--- src/rtl/regfile_wb_arbiter.sv ---
// Merges pipeline (P) and long-latency (M) writebacks onto the single register-file write port.
// P has fixed priority. M is forced through after STARVE_MAX consecutive refusals.
module regfile_wb_arbiter #(
  parameter int DATA_W     = 64,
  parameter int REG_W      = 5,
  parameter int STARVE_MAX = 4
) (
  input  logic              clk,
  input  logic              reset,
  input  logic              p_valid,
  output logic              p_ready,
  input  logic [REG_W-1:0]  p_rd,
  input  logic [DATA_W-1:0] p_data,
  input  logic              m_valid,
  output logic              m_ready,
  input  logic [REG_W-1:0]  m_rd,
  input  logic [DATA_W-1:0] m_data,
  output logic              rf_we,
  output logic [REG_W-1:0]  rf_waddr,
  output logic [DATA_W-1:0] rf_wdata,
  output logic              m_forced
);

  localparam logic [3:0] STARVE_LIM = 4'(STARVE_MAX);

  logic [3:0]        starve_cnt_q, starve_cnt_d;
  logic              rf_we_q, rf_we_d;
  logic [REG_W-1:0]  rf_waddr_q, rf_waddr_d;
  logic [DATA_W-1:0] rf_wdata_q, rf_wdata_d;

  logic force_m;
  logic m_xfer;
  logic p_xfer;

  // Ready is a pure function of the valids and the starvation state, so neither side waits on itself.
  always_comb begin
    force_m  = (starve_cnt_q == STARVE_LIM);
    p_ready  = !reset && !(m_valid && force_m);
    m_ready  = !reset && (!p_valid || force_m);
    m_forced = !reset && m_valid && p_valid && force_m;
    m_xfer   = m_valid && m_ready;
    p_xfer   = p_valid && p_ready && !m_xfer;
  end

  always_comb begin
    starve_cnt_d = starve_cnt_q;
    if (!m_valid || m_xfer) begin
      starve_cnt_d = 4'd0;
    end else if (starve_cnt_q != STARVE_LIM) begin
      starve_cnt_d = starve_cnt_q + 4'd1;
    end
  end

  // x0 writes still complete the handshake and load address/data, but never raise the write enable.
  always_comb begin
    rf_we_d    = 1'b0;
    rf_waddr_d = rf_waddr_q;
    rf_wdata_d = rf_wdata_q;
    if (m_xfer) begin
      rf_we_d    = (m_rd != '0);
      rf_waddr_d = m_rd;
      rf_wdata_d = m_data;
    end else if (p_xfer) begin
      rf_we_d    = (p_rd != '0);
      rf_waddr_d = p_rd;
      rf_wdata_d = p_data;
    end
  end

  always_ff @(posedge clk or posedge reset) begin
    if (reset) begin
      starve_cnt_q <= 4'd0;
      rf_we_q      <= 1'b0;
      rf_waddr_q   <= '0;
      rf_wdata_q   <= '0;
    end else begin
      starve_cnt_q <= starve_cnt_d;
      rf_we_q      <= rf_we_d;
      rf_waddr_q   <= rf_waddr_d;
      rf_wdata_q   <= rf_wdata_d;
    end
  end

  assign rf_we    = rf_we_q;
  assign rf_waddr = rf_waddr_q;
  assign rf_wdata = rf_wdata_q;

endmodule

--- config.mk ---
export PLATFORM = ihp-sg13g2
export DESIGN_NAME = regfile_wb_arbiter
export DESIGN_NICKNAME = d
export VERILOG_FILES = /design/src/rtl/regfile_wb_arbiter.sv
export SDC_FILE = /design/constraint.sdc
export NUM_CORES = 1
export LEC_CHECK = 0
export ABC_CLOCK_PERIOD_IN_PS = 5500
export CORE_UTILIZATION = 40
export CTS_CLUSTER_DIAMETER = 30
export DETAILED_ROUTE_END_ITERATION = 12
export DONT_BUFFER_PORTS = 1
export SLEW_MARGIN = 10
export SYNTH_ARGS = -nofsm -noshare
export SYNTH_HDL_FRONTEND = slang
export SYNTH_SLANG_ARGS = --single-unit
--- constraint.sdc ---
create_clock -name clk -period 5.5 [get_ports clk]
set_input_delay 0.275 -clock clk [delete_from_list [all_inputs] [get_ports clk]]
set_output_delay 0.275 -clock clk [all_outputs]
set_load 0.01 [all_outputs]
==> results by group, run 1 <==
Outcome
  – Status: finished with violations
  – Failing checks: max-fanout violations

Worst setup path
  – CP max stage cell: and3_1
  – CP Class: register to output pin
  – Crit Path Max Fanout: 7
  – Crit path launch type: register
  – WP data arrival: 1320 ps
  – Crit. End Element: output pin
  – Crit-path cells: nor2b_2 > and3_1 > buf_1 > nor2b_1
  – CP Data Required Time: 5220 ps
  – Crit-path max cell delay: 240 ps

STA
  – Final period utilization: 0.2891
  – Rel. slew slack: 0.8293
  – Max-fanout violation count: 1
  – Fin. max-slew vios: 0
  – Clock Skew: 3.526 ps
  – Hold Worst Slack: 86.93 ps
  – Final setup TNS: 0 ps
  – FMAX: 628.8 MHz
  – Endpoints failing hold: 0
  – Min Tclk post-route: 1590 ps
  – Final Setup Violations: 0
  – Worst slew pin tran: 428.0 ps
  – RSZ-0062 raised after global routing: false

Route
  – Final ANT Viol Nets: 0
  – Initial DRC count: 262
  – DRC Markers: 0
  – Drt wl/cell: 36.09 µm
  – Drt via density: 6.748
  – Final WL: 23,380 µm
  – Router iterations before antenna repair: 4
  – Vias: 4,373

Logic synthesis
  – Simple-Gate Fraction of Synth Area: 0.3811
  – Complex-gate fraction of the synthesized area: 0.07572
  – XOR/XNOR Fraction of Synth Area: 0.004696
  – Mapped Cells: 616
  – Synth Area per Inst: 15.05 µm²
  – Main synth FF type: dfrbpq_1
  – Post-synth net total: 758
  – Mux contribution to synthesized area: 0.07044
  – Unique cell type count in the Yosys netlist: 29
  – Largest family of logic cells by synthesized area: simple AND/OR/NAND/NOR gates
  – Synth Cell Area: 9273 µm²
  – Flops & latches, synth: 74
  – Total of warnings raised by yosys: 1
  – Register area share after synthesis: 0.3909

Clocking
  – CTS H-tree depth: 4
  – Total CTS buffers: 17
  – Clk buf depth: 2
  – Clock-pin slew on the worst setup and hold paths: 30 ps
  – CTS sink cnt: 74
  – Clock root cell: buf_8
  – Hold_buf cts: 0
  – Worst-Skew Late Latency: 290 ps
  – Post-CTS setup buffers: 0
  – Post-cts repair resize count: 0
  – CTS tree: built

Layout
  – Fin cells: 648
  – FILL cells: 1,351
  – P&R area growth vs syn: 6.476%
  – Fin nets: 786
  – Diodes inserted: 0
  – Layout cell share with drive strength beyond 1: 0.1219

Floorplan
  – Die Ht: 187.3 µm
  – Row count: 39
  – Die area: 35,070 µm²
  – Tapcells inserted: 0
  – Die X: 187.3 µm
  – Initial core utilization: 0.4147
  – Core footprint: 22,360 µm²
  – I/O pin total: 215

Global routing
  – GRT Total Usage: 0.08899
  – Initial antenna violation count: 0
  – Global-route wire length before repair: 35,290 µm
  – Largest net degree at the start of global routing: 44
  – Number of global-route vias before repair: 4,692
  – Total gr overflow: 0

Power and ir drop
  – Tot Pwr: 1.617 mW
  – PD cells: 163.8 nW/µm²
  – Pleak: 836.4 nW
  – Max VDD drop: 4.914 mV

Placement
  – Detail Placement HPWL: 19,190 µm
  – Placed insts: 625
  – Gpl congestion: 0.5933
  – I/O Buffers: 0

Run
  – MaxCap Viol Count: 0

Worst hold path
  – Hold Path Class: input pin to register
## path summary, 6_finish.rpt
check	cells past startpoint	endpoint	slack, ps	start
worst max-delay path	4	m_forced	3910	starve_cnt_q[2]
worst min-delay path	2	starve_cnt_q[0]	90	m_valid
worst max register to register	6	rf_wdata[26]	3920	starve_cnt_q[2]
worst min register to register	2	rf_wdata[55]	330	rf_wdata[55]
max in group asynchronous	5	rf_wdata[27]	4420	reset
min in group asynchronous	1	starve_cnt_q[0]	180	reset
## routing by layer
layer,vias up,wire [µm],GRT usage
Metal5,-,0,0
Metal4,0,324,0
Metal3,81,11740,0.1589
Metal2,2082,11320,0.2008
Metal1,2210,-,-
## flip-flops by register name, indices dropped and copies added (netlist names)
register / count
rf_we: 1
starve_cnt_q: 4
rf_wdata: 64
rf_waddr: 5
## where the power goes
group / switching (mW) / internal [mW] / total, mW
clock network: 0.186 / 0.438 / 0.624
registers: 0.0554 / 0.799 / 0.855
logic: 0.0732 / 0.0649 / 0.138
total: 0.314 / 1.30 / 1.62
## critical path: cells and delay by family (launching register included)
family / cells / cell delay (ps)
simple gates: 3 / 600
flops: 1 / 210
buf+inv: 1 / 210
## area by class of cell
cell class,count,area [µm²],area share
Multi-Input combinational cell,475,4933,0.4996
Inverter,11,61.69,0.006248
Timing Repair Buffer,65,471.7,0.04778
Clock inverter,6,32.66,0.003308
Clock buffer,17,749.3,0.07589
Sequential cell,74,3625,0.3671
## cell usage after synthesis, drive strengths merged, types with 2 or more instances
| master | count | area share |
|---|---|---|
| nand2 | 2 | 0.0016 |
| dfrbpq | 74 | 0.39 |
| xor2 | 2 | 0.0031 |
| nor4 | 32 | 0.059 |
| buf | 56 | 0.070 |
| nor2b | 4 | 0.0043 |
| inv | 11 | 0.0067 |
| nor3 | 94 | 0.12 |
| and2 | 2 | 0.0020 |
| mux2 | 36 | 0.070 |
| a221oi | 5 | 0.0078 |
| a21oi | 67 | 0.066 |
| nand2b | 75 | 0.073 |
| nor2 | 149 | 0.12 |
## kinds of logic (layout without fill, tap and decap cells)
| kind of cell | Yosys count | in the layout |
|---|---|---|
| compound gates | 74 | 74 |
| xor+xnor | 3 | 3 |
| mux | 36 | 36 |
| flops | 74 | 74 |
| buf+inv | 67 | 99 |
| simple gates | 362 | 362 |
## layout by cell type, fill, tap and decap left out, types with 2 or more instances in the layout
cell type  instances
buf_16            16
a21oi_1           67
nor3_1            64
mux2_1            36
nor2b_1            3
xor2_1             2
nor2_2            12
a221oi_1           5
buf_1             65
nand2b_1          75
and2_1             2
nor4_1            14
inv_1             16
nand2_1            2
nor3_2            30
nor4_2            18
dfrbpq_1          74
nor2_1           137
## per-stage QoR
step | util | setup WS [ps] | cell area (µm²)
finish | 0.4416 | 3910 | 9874
global route | 0.4416 | 3800 | 9874
CTS | 0.4416 | 3884 | 9874
detailed placement | 0.4066 | 3871 | 9092
global placement | 0.4066 | 3921 | 9092
floorplan | - | 3377 | 9273
Note: power is estimated with default switching activity, not from simulation.
==> run 2, diff against run 1 <==
- ABC_CLOCK_PERIOD_IN_PS: 5500 -> 1500
- clock period: 5.5 -> 1.5 ns (I/O delays scaled with it)
==> results by group, run 2 (synthesized netlist as in run 1, its figures left out) <==
Layout
  – Most frequent cells in the layout: nor2_1 (137), dlygate4sd3_1 (137), nand2b_1 (75)
  – Diodes inserted: 0
  – Fin nets: 940
  – Layout cell share with drive strength beyond 1: 0.1135
  – P&R area growth vs syn: 32.56%
  – Post-Route Utilization: 0.5497
  – Number of flip-flops under the largest register name: 64

STA
  – RSZ-0062 raised after global routing: false
  – Endpoints failing hold: 0
  – Fin. max-slew vios: 0
  – Worst slew pin tran: 494.1 ps
  – Rel. slew slack: 0.8030
  – Final setup TNS: 0 ps
  – Max-fanout violation count: 1
  – Final period utilization: 0.9730
  – Min Tclk post-route: 1459 ps
  – Final Setup Violations: 0
  – FMAX: 685.2 MHz
  – Clock Skew: 7.701 ps

Placement
  – Detail Placement HPWL: 19,170 µm
  – Gpl congestion: 0.5935
  – I/O Buffers: 0

Clocking
  – CTS H-tree depth: 4
  – Total CTS buffers: 17
  – CTS sink cnt: 74
  – CTS tree: built
  – Clock root cell: buf_8
  – Clock-pin slew on the worst setup and hold paths: 30 ps
  – Clk buf depth: 2
  – Worst-Skew Late Latency: 290 ps

Route
  – Initial DRC count: 408
  – Final ANT Viol Nets: 0
  – Drt wl/cell: 35.96 µm
  – Vias: 5,316
  – Metal4 routed WL: 1467 µm
  – DRC Markers: 0
  – Router iterations before antenna repair: 4
  – Metal3 routed WL: 13,240 µm
  – WL Metal2: 14,120 µm
  – Drt via density: 6.628
  – Final WL: 28,840 µm

Worst setup path
  – FF-to-FF Start: starve_cnt_q[2]
  – Crit path launch type: register
  – Crit. End Element: register
  – CP Class: register to register
  – Crit Path Max Fanout: 7
  – Crit path from: starve_cnt_q[2]
  – CP Data Required Time: 1670 ps
  – WP data arrival: 1630 ps

Floorplan
  – Initial core utilization: 0.4147
  – I/O pin total: 215
  – Tapcells inserted: 0
  – Die X: 187.3 µm
  – Core footprint: 22,360 µm²
  – Row count: 39
  – Die area: 35,070 µm²
  – Die Ht: 187.3 µm

Outcome
  – Failing checks: max-fanout violations
  – Status: finished with violations

Global routing
  – GRT Total Usage: 0.1053
  – Total gr overflow: 0
  – Initial antenna violation count: 0
  – Global-route wire length before repair: 41,820 µm
  – Number of global-route vias before repair: 5,316
  – Largest net degree at the start of global routing: 38

Power and ir drop
  – Pleak: 744.3 nW
  – PD cells: 507.7 nW/µm²
  – Max VDD drop: 15.25 mV

Run
  – MaxCap Viol Count: 0

Worst hold path
  – Hold_sp: m_data[17]
  – Hold Path Class: input pin to register
run 2: cell count changes in the layout (fill, tap and decap cells not counted):
cell           previous run  this run
buf_8                     1         2
dlygate4sd3_1             0       137
buf_4                     0         4
buf_2                     0         7
buf_1                    65        70
run 2: repair_timing:
item | CTS | global route
hold buffers | 132 | 5
setup buffers | 0 | 1
endpoints found under the hold margin | 74 | 5
gates resized for setup | 0 | 5
setup endpoints to repair | 0 | 9
run 2: report_power, final:
part / internal, mW / switching, mW / total [mW]
logic: 0.455 / 0.353 / 0.808
registers: 2.93 / 0.204 / 3.14
clock network: 1.60 / 0.691 / 2.30
run 2: worst paths after layout:
check / endpoint / slack [ps] / cells after the start
setup / recovery: rf_wdata[63] / 40 / 7
hold / removal: rf_wdata[17] / 20 / 3
setup reg to reg: rf_wdata[63] / 40 / 7
hold reg to reg: rf_wdata[59] / 340 / 2
max in group asynchronous: rf_waddr[3] / 820 / 4
min in group asynchronous: rf_wdata[58] / 130 / 2
run 2: final cells by class:
class	instances	area [µm²]
Sequential cell	74	3625
Timing Repair Buffer	219	2890
Clock buffer	17	749.3
Clock inverter	6	32.66
Fill cell	1155	10070
Inverter	11	61.69
Multi-Input combinational cell	475	4933
run 2: worst max-delay path: stages, from the launching register on:
cell and delay, ps:
dfrbpq_1 200, nor2b_2 160, nand4_1 150, buf_4 140, buf_1 140, nor2_1 100
nor4_2 70, dlygate4sd3_1 380
run 2: layer usage:
layer,global-route usage,part of all wire,vias to the layer above
Metal5,0,0.00021,-
Metal4,0.005293,0.051,2
Metal3,0.1678,0.46,219
Metal2,0.2586,0.49,2573
Metal1,-,-,2522
run 2: per-stage QoR:
step	std cells	area (µm²)	power, mW	setup slack, ps	hold slack, ps
after floorplan	616	9275	3.521	210.0	185.2
after global placement	633	9192	3.651	331.6	190.9
after detailed placement	633	9192	3.670	285.6	184.8
after CTS	788	12130	6.253	9.632	-7.674
after global routing	802	12290	6.447	3.394	0.1466
final	802	12290	6.240	40.57	16.49
